<file path="config.mk">
export PLATFORM = ihp-sg13g2
export DESIGN_NAME = mux_scan_ctrl_flat
export DESIGN_NICKNAME = d
export VERILOG_FILES = /design/src/rtl/mux_scan_ctrl_if.sv /design/src/rtl/mux_scan_ctrl.sv /design/src/flat_wrapper.sv
export SDC_FILE = /design/constraint.sdc
export NUM_CORES = 1
export LEC_CHECK = 0
export BUFFER_PORTS_ARGS = -buffer_cell sg13g2_buf_2
export CAP_MARGIN = 15
export CORE_UTILIZATION = 40
export DETAILED_ROUTE_END_ITERATION = 8
export GPL_TIMING_DRIVEN = 0
export PLACE_DENSITY = 0.66
export SKIP_CTS_REPAIR_TIMING = 1
export SLEW_MARGIN = 20
export SYNTH_ARGS = -nofsm -noshare
export SYNTH_HDL_FRONTEND = slang
export SYNTH_SLANG_ARGS = --single-unit
export TNS_END_PERCENT = 50
</file>
<file path="constraint.sdc">
create_clock -name clk -period 2.48 [get_ports clk]
set_input_delay 0.372 -clock clk [delete_from_list [all_inputs] [get_ports clk]]
set_output_delay 0.372 -clock clk [all_outputs]
set_load 0.02 [all_outputs]
</file>
<file path="src/rtl/mux_scan_ctrl_if.sv">
// Frame handshake bundle between the scan controller and its consumer.
interface mux_scan_ctrl_if;
  logic [1:0] frame_data;
  logic       frame_valid;
  logic       frame_ready;

  modport master (output frame_data, output frame_valid, input frame_ready);
  modport slave  (input frame_data, input frame_valid, output frame_ready);
endinterface

</file>
<file path="src/rtl/mux_scan_ctrl.sv">
// Scans a 2:1 mux channel by channel, captures one sample per channel and
// presents the 2-bit frame over a valid/ready handshake.
module mux_scan_ctrl #(
  parameter int unsigned DWELL  = 4,
  parameter int unsigned SETTLE = 1
) (
  input  logic                   clk,
  input  logic                   rst_n,
  input  logic                   start,
  input  logic                   cont,
  input  logic                   stop,
  output logic                   MUX_en,
  output logic                   MUX_sel,
  input  logic                   MUX_out,
  mux_scan_ctrl_if.master        frame_if,
  output logic                   busy,
  output logic [7:0]             frame_cnt
);

  localparam int unsigned CNT_W = 8;
  localparam logic [CNT_W-1:0] LAST_CNT   = CNT_W'(DWELL - 1);
  localparam logic [CNT_W-1:0] SETTLE_CNT = CNT_W'(SETTLE);

  typedef enum logic [1:0] {
    IDLE    = 2'd0,
    SEL0    = 2'd1,
    SEL1    = 2'd2,
    PRESENT = 2'd3
  } state_t;

  state_t           state_q;
  logic [CNT_W-1:0] cnt_q;
  logic             mode_q;
  logic             stop_pending_q;

  // Outputs are updated together with the state so they always match it.
  always_ff @(posedge clk) begin
    if (!rst_n) begin
      state_q              <= IDLE;
      cnt_q                <= '0;
      mode_q               <= 1'b0;
      stop_pending_q       <= 1'b0;
      MUX_en               <= 1'b0;
      MUX_sel              <= 1'b0;
      frame_if.frame_data  <= 2'b00;
      frame_if.frame_valid <= 1'b0;
      busy                 <= 1'b0;
      frame_cnt            <= '0;
    end else begin
      case (state_q)
        IDLE: begin
          if (start) begin
            state_q <= SEL0;
            mode_q  <= cont;
            cnt_q   <= '0;
            MUX_en  <= 1'b1;
            MUX_sel <= 1'b0;
            busy    <= 1'b1;
          end
        end
        SEL0: begin
          cnt_q <= cnt_q + CNT_W'(1);
          if (stop) stop_pending_q <= 1'b1;
          if (cnt_q == SETTLE_CNT) frame_if.frame_data[0] <= MUX_out;
          if (cnt_q == LAST_CNT) begin
            state_q <= SEL1;
            cnt_q   <= '0;
            MUX_sel <= 1'b1;
          end
        end
        SEL1: begin
          cnt_q <= cnt_q + CNT_W'(1);
          if (stop) stop_pending_q <= 1'b1;
          if (cnt_q == SETTLE_CNT) frame_if.frame_data[1] <= MUX_out;
          if (cnt_q == LAST_CNT) begin
            state_q              <= PRESENT;
            cnt_q                <= '0;
            MUX_en               <= 1'b0;
            MUX_sel              <= 1'b0;
            frame_if.frame_valid <= 1'b1;
          end
        end
        PRESENT: begin
          if (stop) stop_pending_q <= 1'b1;
          if (frame_if.frame_ready) begin
            frame_cnt            <= frame_cnt + CNT_W'(1);
            frame_if.frame_valid <= 1'b0;
            cnt_q                <= '0;
            // A stop arriving on the handshake edge itself also ends the run.
            if (mode_q && !stop_pending_q && !stop) begin
              state_q <= SEL0;
              MUX_en  <= 1'b1;
            end else begin
              state_q        <= IDLE;
              busy           <= 1'b0;
              stop_pending_q <= 1'b0;
            end
          end
        end
        default: state_q <= IDLE;
      endcase
    end
  end

endmodule

</file>
<file path="src/flat_wrapper.sv">
// flat-port wrapper written by rule: the top's interface ports become plain ports
module mux_scan_ctrl_flat 
#(
  parameter int unsigned DWELL  = 4,
  parameter int unsigned SETTLE = 1
)
  (clk, rst_n, start, cont, stop, MUX_en, MUX_sel, MUX_out, busy, frame_cnt, frame_if_frame_data, frame_if_frame_valid, frame_if_frame_ready);
  mux_scan_ctrl_if frame_if_i ();
  input  logic clk;
  input  logic rst_n;
  input  logic start;
  input  logic cont;
  input  logic stop;
  output logic MUX_en;
  output logic MUX_sel;
  input  logic MUX_out;
  output logic busy;
  output logic [7:0] frame_cnt;
  output wire logic [$bits(frame_if_i.frame_data)-1:0] frame_if_frame_data;
  output wire logic [$bits(frame_if_i.frame_valid)-1:0] frame_if_frame_valid;
  input wire logic [$bits(frame_if_i.frame_ready)-1:0] frame_if_frame_ready;
  assign frame_if_frame_data = frame_if_i.frame_data;
  assign frame_if_frame_valid = frame_if_i.frame_valid;
  assign frame_if_i.frame_ready = frame_if_frame_ready;
  mux_scan_ctrl #(.DWELL(DWELL), .SETTLE(SETTLE)) u_core (.clk(clk), .rst_n(rst_n), .start(start), .cont(cont), .stop(stop), .MUX_en(MUX_en), .MUX_sel(MUX_sel), .MUX_out(MUX_out), .frame_if(frame_if_i), .busy(busy), .frame_cnt(frame_cnt));
endmodule
</file>
==> impl_metrics.yaml, run 1 <==
run_status:
  outcome: "complete, no violations"
timing:
  tightestPinTransition_ps: 236.0
  fin_worst_skew_ps: 4.373
  layout_setup_ws_ps: 1257
  final_worst_path_period_share: 0.4930
  rsz0062_at_grt: "no"
  total_of_endpoints_with_negative_setup_slack_in_the_final_report: 0
  slew_headroom: 0.9059
  period_needed_ps: 1223
  drv_fanout: 0
  max_fclk_mhz: 818.0
  maxSlewViolCount: 0
  hold_violations: 0
  setup_tns_ps: 0
global_routing:
  grt_use_total: 0.05056
  grt_max_degree: 9
  number_of_global_route_vias_before_repair: 1280
  grt.overflow.total: 0
  grt_pass1_wl_mm: 7.624
  number_of_antenna_violations_at_the_first_check_in_global_routing: 0
floorplan:
  tap-cell-count: 0
  fp-row-count: 20
  die-area_um2: 13360
  die_height_um: 115.6
  floorplan.initialDensity: 0.4287
  core_area_um2: 6060
  chipWidth_um: 115.6
  io_pins: 21
detailed_routing:
  remaining_drc_errors: 0
  detail_route.first_pass.iterations: 4
  final_antenna_net_count: 0
  first_iter_violations: 102
  vias: 1212
  routed_wl_mm: 4.525
  viasPerCell: 5.744
  wl_per_cell_um: 21.45
clock_network:
  number_of_sinks_handled_by_clock_tree_synthesis: 26
  insertion_delay_ps: 200
  clock-root-buffer: "sg13g2_buf_4"
  tritoncts: "built"
  cts_buffers: 5
  cts_buffer_depth: 2
  cts.reportedPaths.clkPinSlew_ps: 50
  cts.htree.levels: 2
placement:
  io_buffer_count: 20
  dpl-instance-area_um2: 2997
  routability_cong: 0.4935
  post-dp-hpwl_mm: 3.570
  post_place_setup_slack_ps: 1296
  placed_cells: 204
pwr:
  peakVddDrop_mv: 1.460
  powerDensity_nw_per_um2: 259.2
  power_leakage_nw: 198.4
  power.total_mw: 0.7986
synth:
  syn_inst: 154
  netlist_area_um2: 2598
  synth_top_cell_area_share: 0.4902
  synth.ff_latch_count: 26
  synth-seq-area-share: 0.4902
  synth_top_area_cell: "sg13g2_dfrbpq_1"
  synth_flop_type: "sg13g2_dfrbpq_1"
  leading_cell_types_by_total_area_after_synthesis: "sg13g2_dfrbpq_1, sg13g2_nor2_1, sg13g2_nand2_1"
  yosys_warnings: 1
  netlist-cell-type-count: 36
  postSynthAreaPerCell_um2: 16.87
layout:
  stdcell_count: 211
  antenna-diode-count: 0
  layout_stage_area_growth_over_the_synthesis_result_pct: 18.58
  drive_above_1_share: 0.1991
  design_area_um2: 3081
  finalNetCount: 218
worst_setup_path:
  setup.worst_path.start_class: "flop"
  worst_setup_path_end_kind: "flop"
  timing.critical_path.arrival_ps: 1280
  critPathMaxFanout: 8
  timing.critical_path.cells: "buf_16 -> buf_1 -> nand3b_1 -> nand3_1 -> o21ai_1 -> a221oi_1"
  crit_family: "simple AND/OR/NAND/NOR gates"
  r2r_start: "u_core.state_q[1]$_SDFFE_PN0P_"
  worst-setup-path-type: "flop to flop"
  critical_path_startpoint: "u_core.state_q[1]$_SDFFE_PN0P_"
  crit_path_top_delay_cell: "sg13g2_dfrbpq_1"
  worst_ep_required_time_ps: 2540
  critical_path_buf_inv_count: 2
  timing.critical_path.slowest_cell_delay_ps: 290
flow_run:
  maxCapViolCount: 0
min_path:
  hold_class: "flop to flop"
  hold_start: "u_core.frame_if.frame_data[1]$_SDFFE_PN0P_"
==> worst register-to-register path, stage by stage (launching register included) <==
cell             delay [ps]
sg13g2_dfrbpq_1         290
sg13g2_buf_16           120
sg13g2_buf_1            140
sg13g2_nand3b_1         220
sg13g2_nand3_1          110
sg13g2_o21ai_1           70
sg13g2_a221oi_1         120
==> worst paths after layout <==
| check | to | cells after the start | slack, ps |
|---|---|---|---|
| setup / recovery | u_core.cnt_q[7]$_SDFFE_PN0P_ | 6 | 1260 |
| hold / removal | u_core.frame_if.frame_data[1]$_SDFFE_PN0P_ | 2 | 300 |
| setup reg to reg | u_core.cnt_q[7]$_SDFFE_PN0P_ | 6 | 1260 |
| hold reg to reg | u_core.frame_if.frame_data[1]$_SDFFE_PN0P_ | 2 | 300 |
==> synth_stat cells, types with 2 or more instances <==
| cell type | n |
|---|---|
| sg13g2_dfrbpq_1 | 26 |
| sg13g2_nor2_1 | 19 |
| sg13g2_nand2_1 | 15 |
| sg13g2_nand3_1 | 12 |
| sg13g2_o21ai_1 | 11 |
| sg13g2_a21oi_1 | 9 |
| sg13g2_nor3_1 | 7 |
| sg13g2_xnor2_1 | 7 |
| sg13g2_inv_1 | 5 |
| sg13g2_nand4_1 | 5 |
| sg13g2_nor2b_1 | 3 |
| sg13g2_nor4_2 | 3 |
| sg13g2_xor2_1 | 3 |
| sg13g2_a221oi_1 | 2 |
| sg13g2_and2_1 | 2 |
| sg13g2_and3_2 | 2 |
| sg13g2_buf_8 | 2 |
| sg13g2_nand2b_1 | 2 |
| sg13g2_or3_1 | 2 |
==> sequential cells by signal (all words and copies together) (netlist names) <==
name and flops:
u_core.frame_cnt 8, u_core.frame_if.frame_data 2, u_core.MUX_sel 1, u_core.state_q 2
u_core.busy 1, u_core.frame_if.frame_valid 1, u_core.stop_pending_q 1, u_core.mode_q 1
u_core.cnt_q 8, u_core.MUX_en 1
==> area by class of cell <==
class | count | area (µm²)
Timing Repair Buffer | 25 | 217.7
Fill cell | 361 | 2979
Tie cell | 26 | 188.7
Buffer | 5 | 108.9
Inverter | 5 | 27.22
Clock inverter | 2 | 10.89
Clock buffer | 5 | 72.58
Multi-Input combinational cell | 117 | 1181
Sequential cell | 26 | 1274
==> routing by layer <==
layer	GRT usage	routed length [µm]
Metal4	0.0003501	125
Metal5	0	0
Metal3	0.07545	1884
Metal2	0.1341	2515
==> power by group <==
group          internal (mW)  total, mW  switching, mW
sequential             0.575      0.580        0.00458
clock                 0.0770      0.166         0.0892
combinational         0.0208     0.0525         0.0316
total                  0.673      0.799          0.125
==> cells by family (layout without fill, tap and decap cells) <==
family | count (synthesis) | in the layout | synth area share
AOI/OAI and AO/OA | 24 | 24 | 0.09077
buffers and inverters | 10 | 42 | 0.05238
muxes | 1 | 1 | 0.006983
DFF | 26 | 26 | 0.4902
other | 1 | 26 | 0.002793
xor gates and xnor gates | 10 | 10 | 0.05587
and+or+nand+nor | 82 | 82 | 0.3010
==> cell usage in the layout (no fill, tap or decap), types with 2 or more instances in the layout <==
| cell type | count |
|---|---|
| sg13g2_a21oi_1 | 9 |
| sg13g2_a221oi_1 | 2 |
| sg13g2_and2_1 | 2 |
| sg13g2_and3_2 | 2 |
| sg13g2_buf_1 | 6 |
| sg13g2_buf_2 | 21 |
| sg13g2_buf_4 | 5 |
| sg13g2_buf_8 | 2 |
| sg13g2_dfrbpq_1 | 26 |
| sg13g2_inv_1 | 7 |
| sg13g2_nand2_1 | 15 |
| sg13g2_nand2b_1 | 2 |
| sg13g2_nand3_1 | 12 |
| sg13g2_nand4_1 | 5 |
| sg13g2_nor2_1 | 19 |
| sg13g2_nor2b_1 | 3 |
| sg13g2_nor3_1 | 7 |
| sg13g2_nor4_2 | 3 |
| sg13g2_o21ai_1 | 11 |
| sg13g2_or3_1 | 2 |
| sg13g2_tiehi | 26 |
| sg13g2_xnor2_1 | 7 |
| sg13g2_xor2_1 | 3 |
==> per-stage QoR <==
| step | utilization | hold slack, ps |
|---|---|---|
| after global placement | 0.4886 | 274.8 |
| after floorplan | - | 264.0 |
| after CTS | 0.5084 | 297.9 |
| after global routing | 0.5084 | 329.6 |
| after detailed placement | 0.4946 | 284.9 |
| final | 0.5084 | 297.0 |
(Power assumes the default switching activity.)
==> inputs of run 2 (changes only) <==
clock period = 1.2 ns   (was 2.48 ns; I/O delays follow)
==> run 2 against run 1 <==
Final cell count rose by 0.47%. Maximum frequency up 9.0%. Clock power increased by 110%. Combinational power is 110% higher. First-iteration DRC count decreased by 21%.
==> impl_metrics.yaml, run 2 (synthesis results as in run 1) <==
worst_setup_path:
  worst_ep_required_time_ps: 1260
  critical_path_startpoint: "u_core.state_q[1]$_SDFFE_PN0P_"
  r2r_start: "u_core.state_q[1]$_SDFFE_PN0P_"
  crit_cells: 7
  critical_path_buf_inv_count: 3
  worst_r2r_endpoint: "u_core.cnt_q[7]$_SDFFE_PN0P_"
  timing.critical_path.slowest_cell_delay_ps: 230
  timing.critical_path.arrival_ps: 1180
  setup.worst_path.start_class: "flop"
  worst_r2r_path_depth: 7
  reg2reg_setup_slack_ps: 80
  worst-setup-path-type: "flop to flop"
  worst_setup_path_end_kind: "flop"
  crit_end: "u_core.cnt_q[7]$_SDFFE_PN0P_"
  critPathMaxFanout: 8
  timing.critical_path.cells: "buf_16 -> buf_2 -> nand3b_1 -> buf_4 -> nand3_1 -> or3_1 -> a221oi_1"
  crit_family: "simple AND/OR/NAND/NOR gates"
  crit_path_top_delay_cell: "sg13g2_dfrbpq_2"
layout:
  drive_above_1_share: 0.2217
  layout_stage_area_growth_over_the_synthesis_result_pct: 19.41
  design_area_um2: 3103
  final_common_cell: "sg13g2_tiehi"
  finalNetCount: 219
  top_regs: "u_core.cnt_q (8), u_core.frame_cnt (8)"
  layout_common_cells: "sg13g2_tiehi, sg13g2_dfrbpq_1, sg13g2_buf_2, sg13g2_nor2_1, sg13g2_nand2_1"
  antenna-diode-count: 0
floorplan:
  floorplan.initialDensity: 0.4287
  core_area_um2: 6060
  die_height_um: 115.6
  chipWidth_um: 115.6
  die-area_um2: 13360
  fp-row-count: 20
  tap-cell-count: 0
  io_pins: 21
pwr:
  p_seq_frac: 0.726
  power.total_mw: 1.652
  power_leakage_nw: 197.4
  clock_power_share: 0.208
  combinationalPowerShare: 0.066
  net_switching_fraction_of_the_power: 0.1570
  internal_power_of_the_cells_mw: 1.393
  net_load_switching_power_mw: 0.2594
  peakVddDrop_mv: 3.017
  powerDensity_nw_per_um2: 532.5
timing:
  period_needed_ps: 1121
  holdWs_ps: 166.6
  total_of_endpoints_with_negative_setup_slack_in_the_final_report: 0
  maxSlewViolCount: 0
  hold_violations: 0
  rsz0062_at_grt: "no"
  fin_worst_skew_ps: 4.201
  tightestPinTransition_ps: 236.0
  slew_headroom: 0.9059
  max_fclk_mhz: 891.8
  setup_tns_ps: 0
  final_worst_path_period_share: 0.9344
  drv_fanout: 0
global_routing:
  number_of_global_route_vias_before_repair: 1280
  grt.overflow.total: 0
  grt_use_total: 0.05056
  grt_pass1_wl_mm: 7.624
  grt_max_degree: 9
  number_of_antenna_violations_at_the_first_check_in_global_routing: 0
clock_network:
  cts.htree.levels: 2
  number_of_sinks_handled_by_clock_tree_synthesis: 26
  tritoncts: "built"
  clock-root-buffer: "sg13g2_buf_4"
  cts_buffer_depth: 2
  cts_buffers: 5
  cts.reportedPaths.clkPinSlew_ps: 50
  insertion_delay_ps: 200
placement:
  io_buffer_count: 20
  dpl-instance-area_um2: 2997
  routability_cong: 0.4935
  post-dp-hpwl_mm: 3.570
detailed_routing:
  remaining_drc_errors: 0
  vias: 1227
  routed_wl_mm: 4.560
  viasPerCell: 5.788
  wl_per_cell_um: 21.51
  final_antenna_net_count: 0
  first_iter_violations: 81
  detail_route.first_pass.iterations: 4
run_status:
  outcome: "complete, no violations"
min_path:
  hold_class: "input port to flop"
flow_run:
  maxCapViolCount: 0
[run 2: stage by stage]
step                instances  setup slack (ps)  utilization
finish                    212             78.70       0.5120
global route              212             21.79       0.5120
CTS                       211             1.743       0.5084
detailed placement        204             16.39       0.4946
global placement          199             199.6       0.4886
floorplan                 179             285.8            -
[run 2: per-layer routing]
metal	vias to the layer above	GRT usage	wire [µm]
Metal1	648	-	-
Metal2	545	0.1341	2543
Metal3	34	0.07545	1900
Metal4	0	0.0003501	116
Metal5	-	0	0
[run 2: layout make-up]
| type | count | area [µm²] |
|---|---|---|
| Buffer | 5 | 108.9 |
| Clock buffer | 5 | 72.58 |
| Clock inverter | 2 | 10.89 |
| Fill cell | 361 | 2957 |
| Inverter | 5 | 27.22 |
| Multi-Input combinational cell | 117 | 1181 |
| Sequential cell | 26 | 1277 |
| Tie cell | 26 | 188.7 |
| Timing Repair Buffer | 26 | 235.9 |
[run 2: worst min-delay path by stage]
| stage | start | endpoint | slack (ps) | cells after the start |
|---|---|---|---|---|
| after global placement | u_core.frame_if.frame_data[0]$_SDFFE_PN0P_ | u_core.frame_if.frame_data[0]$_SDFFE_PN0P_ | 270 | 2 |
| after CTS | start | u_core.cnt_q[7]$_SDFFE_PN0P_ | 150 | 2 |
| after detailed placement | u_core.stop_pending_q$_SDFFE_PN0P_ | u_core.stop_pending_q$_SDFFE_PN0P_ | 280 | 2 |
| final | start | u_core.cnt_q[7]$_SDFFE_PN0P_ | 170 | 2 |
| after floorplan | start | u_core.cnt_q[7]$_SDFFE_PN0P_ | 260 | 1 |
| after global routing | start | u_core.cnt_q[7]$_SDFFE_PN0P_ | 150 | 2 |
[run 2: power groups by stage]
stage / Combinational [mW] / Clock [mW] / Sequential (mW)
global route: 0.122 / 0.403 / 1.20
floorplan: 0.0685 / 0 / 1.22
finish: 0.109 / 0.343 / 1.20
detailed placement: 0.107 / 0 / 1.21
global placement: 0.101 / 0 / 1.21
CTS: 0.107 / 0.362 / 1.20
==> inputs of run 3 (changes only) <==
RECOVER_POWER = 100   (was default)
==> run 3 against run 2 <==
Final area shrank 1.1%. Die area is the same. First-iteration DRC count rose by 6.2%. Register-to-register slack about the same. Largest power group unchanged. Clock skew barely moved.
==> impl_metrics.yaml, run 3 (synthesis results as in run 1) <==
pwr:
  power.total_mw: 1.649
  clock_power_share: 0.208
  power_leakage_nw: 196.2
  internal_power_of_the_cells_mw: 1.390
  net_load_switching_power_mw: 0.2585
  powerDensity_nw_per_um2: 537.5
  p_seq_frac: 0.727
  peakVddDrop_mv: 3.017
  combinationalPowerShare: 0.065
  net_switching_fraction_of_the_power: 0.1568
worst_setup_path:
  r2r_start: "u_core.state_q[1]$_SDFFE_PN0P_"
  critPathMaxFanout: 8
  reg2reg_setup_slack_ps: 70
  worst-setup-path-type: "flop to flop"
  timing.critical_path.slowest_cell_delay_ps: 230
  worst_r2r_endpoint: "u_core.cnt_q[6]$_SDFFE_PN0P_"
  setup.worst_path.start_class: "flop"
  crit_path_top_delay_cell: "sg13g2_dfrbpq_2"
  critical_path_buf_inv_count: 3
  crit_family: "buffers and inverters"
  worst_r2r_path_depth: 7
  critical_path_startpoint: "u_core.state_q[1]$_SDFFE_PN0P_"
  worst_ep_required_time_ps: 1280
  timing.critical_path.cells: "buf_16 -> buf_2 -> nand3b_1 -> buf_4 -> nand2_1 -> a221oi_1 -> nor2_1"
  worst_setup_path_end_kind: "flop"
  timing.critical_path.arrival_ps: 1220
placement:
  io_buffer_count: 20
  post-dp-hpwl_mm: 3.570
  routability_cong: 0.4935
timing:
  hold_violations: 0
  max_fclk_mhz: 882.2
  rsz0062_at_grt: "no"
  fin_worst_skew_ps: 3.925
  final_worst_path_period_share: 0.9446
  slew_headroom: 0.9058
  total_of_endpoints_with_negative_setup_slack_in_the_final_report: 0
  setup_tns_ps: 0
  tightestPinTransition_ps: 236.1
  maxSlewViolCount: 0
  drv_fanout: 0
  period_needed_ps: 1133
clock_network:
  number_of_sinks_handled_by_clock_tree_synthesis: 26
  cts_buffers: 5
  cts.reportedPaths.clkPinSlew_ps: 50
  tritoncts: "built"
  cts.htree.levels: 2
  clock-root-buffer: "sg13g2_buf_4"
  insertion_delay_ps: 200
  cts_buffer_depth: 2
global_routing:
  grt_use_metal4: 0.0003501
  busiest_layer: "Metal2"
  grt_pass1_wl_mm: 7.624
  grt_max_degree: 9
  number_of_global_route_vias_before_repair: 1280
  metal2_usage: 0.1341
  gr-usage-metal3: 0.07545
  grt_use_total: 0.05056
  number_of_antenna_violations_at_the_first_check_in_global_routing: 0
  grt.overflow.total: 0
floorplan:
  core_area_um2: 6060
  die-area_um2: 13360
  die_height_um: 115.6
  io_pins: 21
  floorplan.initialDensity: 0.4287
  fp-row-count: 20
  tap-cell-count: 0
  chipWidth_um: 115.6
layout:
  antenna-diode-count: 0
  final_common_cell: "sg13g2_tiehi"
  final.fill_count: 373
  drive_above_1_share: 0.1368
  fin_util: 0.5063
  top_regs: "u_core.cnt_q (8), u_core.frame_cnt (8)"
  layout_common_cells: "sg13g2_tiehi, sg13g2_dfrbpq_1, sg13g2_nor2_1, sg13g2_buf_1, sg13g2_nand2_1"
  finalNetCount: 219
  layout_stage_area_growth_over_the_synthesis_result_pct: 18.09
detailed_routing:
  final_antenna_net_count: 0
  routed_wl_mm: 4.560
  viasPerCell: 5.769
  detail_route.first_pass.iterations: 4
  remaining_drc_errors: 0
  vias: 1223
  wl_per_cell_um: 21.51
  first_iter_violations: 86
min_path:
  hold_path_end: "u_core.cnt_q[7]$_SDFFE_PN0P_"
  hold_class: "input port to flop"
  hold_start: "start"
  hold_path_depth: 2
run_status:
  outcome: "complete, no violations"
flow_run:
  maxCapViolCount: 0
[run 3: area by class of cell]
cell class,instances,area (µm²),share of cell area
Buffer,5,107.1,0.03489
Tie cell,26,188.7,0.06150
Clock inverter,2,10.89,0.003548
Clock buffer,5,72.58,0.02365
Multi-Input combinational cell,117,1174,0.3826
Inverter,5,27.22,0.008870
Sequential cell,26,1277,0.4163
Timing Repair Buffer,26,210.5,0.06860
[run 3: routing by layer]
layer,share of wire,wire (µm),up-vias
Metal4,0.032,144,0
Metal1,-,-,648
Metal3,0.42,1918,30
Metal2,0.55,2496,545
Metal5,0,0,-
[run 3: stage by stage]
step                      cells  setup slack [ps]  hold WS (ps)  cell area [µm²]
after global placement      199             199.6         274.8             2961
after global routing        212             13.47         149.5             3068
after detailed placement    204             16.39         284.9             2997
after CTS                   211             1.743         150.2             3081
final                       212             66.52         164.7             3068
after floorplan             179             285.8         261.7             2780
[run 3: worst max-delay path by stage]
stage,endpoint,cells after the start
2_1_floorplan,u_core.frame_cnt[7]$_SDFFE_PN0P_,6
3_3_place_gp,u_core.cnt_q[6]$_SDFFE_PN0P_,4
3_5_place_dp,u_core.cnt_q[7]$_SDFFE_PN0P_,6
4_1_cts,u_core.cnt_q[7]$_SDFFE_PN0P_,6
5_1_grt,u_core.cnt_q[6]$_SDFFE_PN0P_,7
6_report,u_core.cnt_q[6]$_SDFFE_PN0P_,7
[run 3: power by group through the flow]
stage | Combinational (mW) | Sequential [mW] | Clock [mW]
floorplan | 0.0685 | 1.22 | 0
global placement | 0.101 | 1.21 | 0
detailed placement | 0.107 | 1.21 | 0
CTS | 0.107 | 1.20 | 0.362
global route | 0.119 | 1.20 | 0.403
finish | 0.107 | 1.20 | 0.344
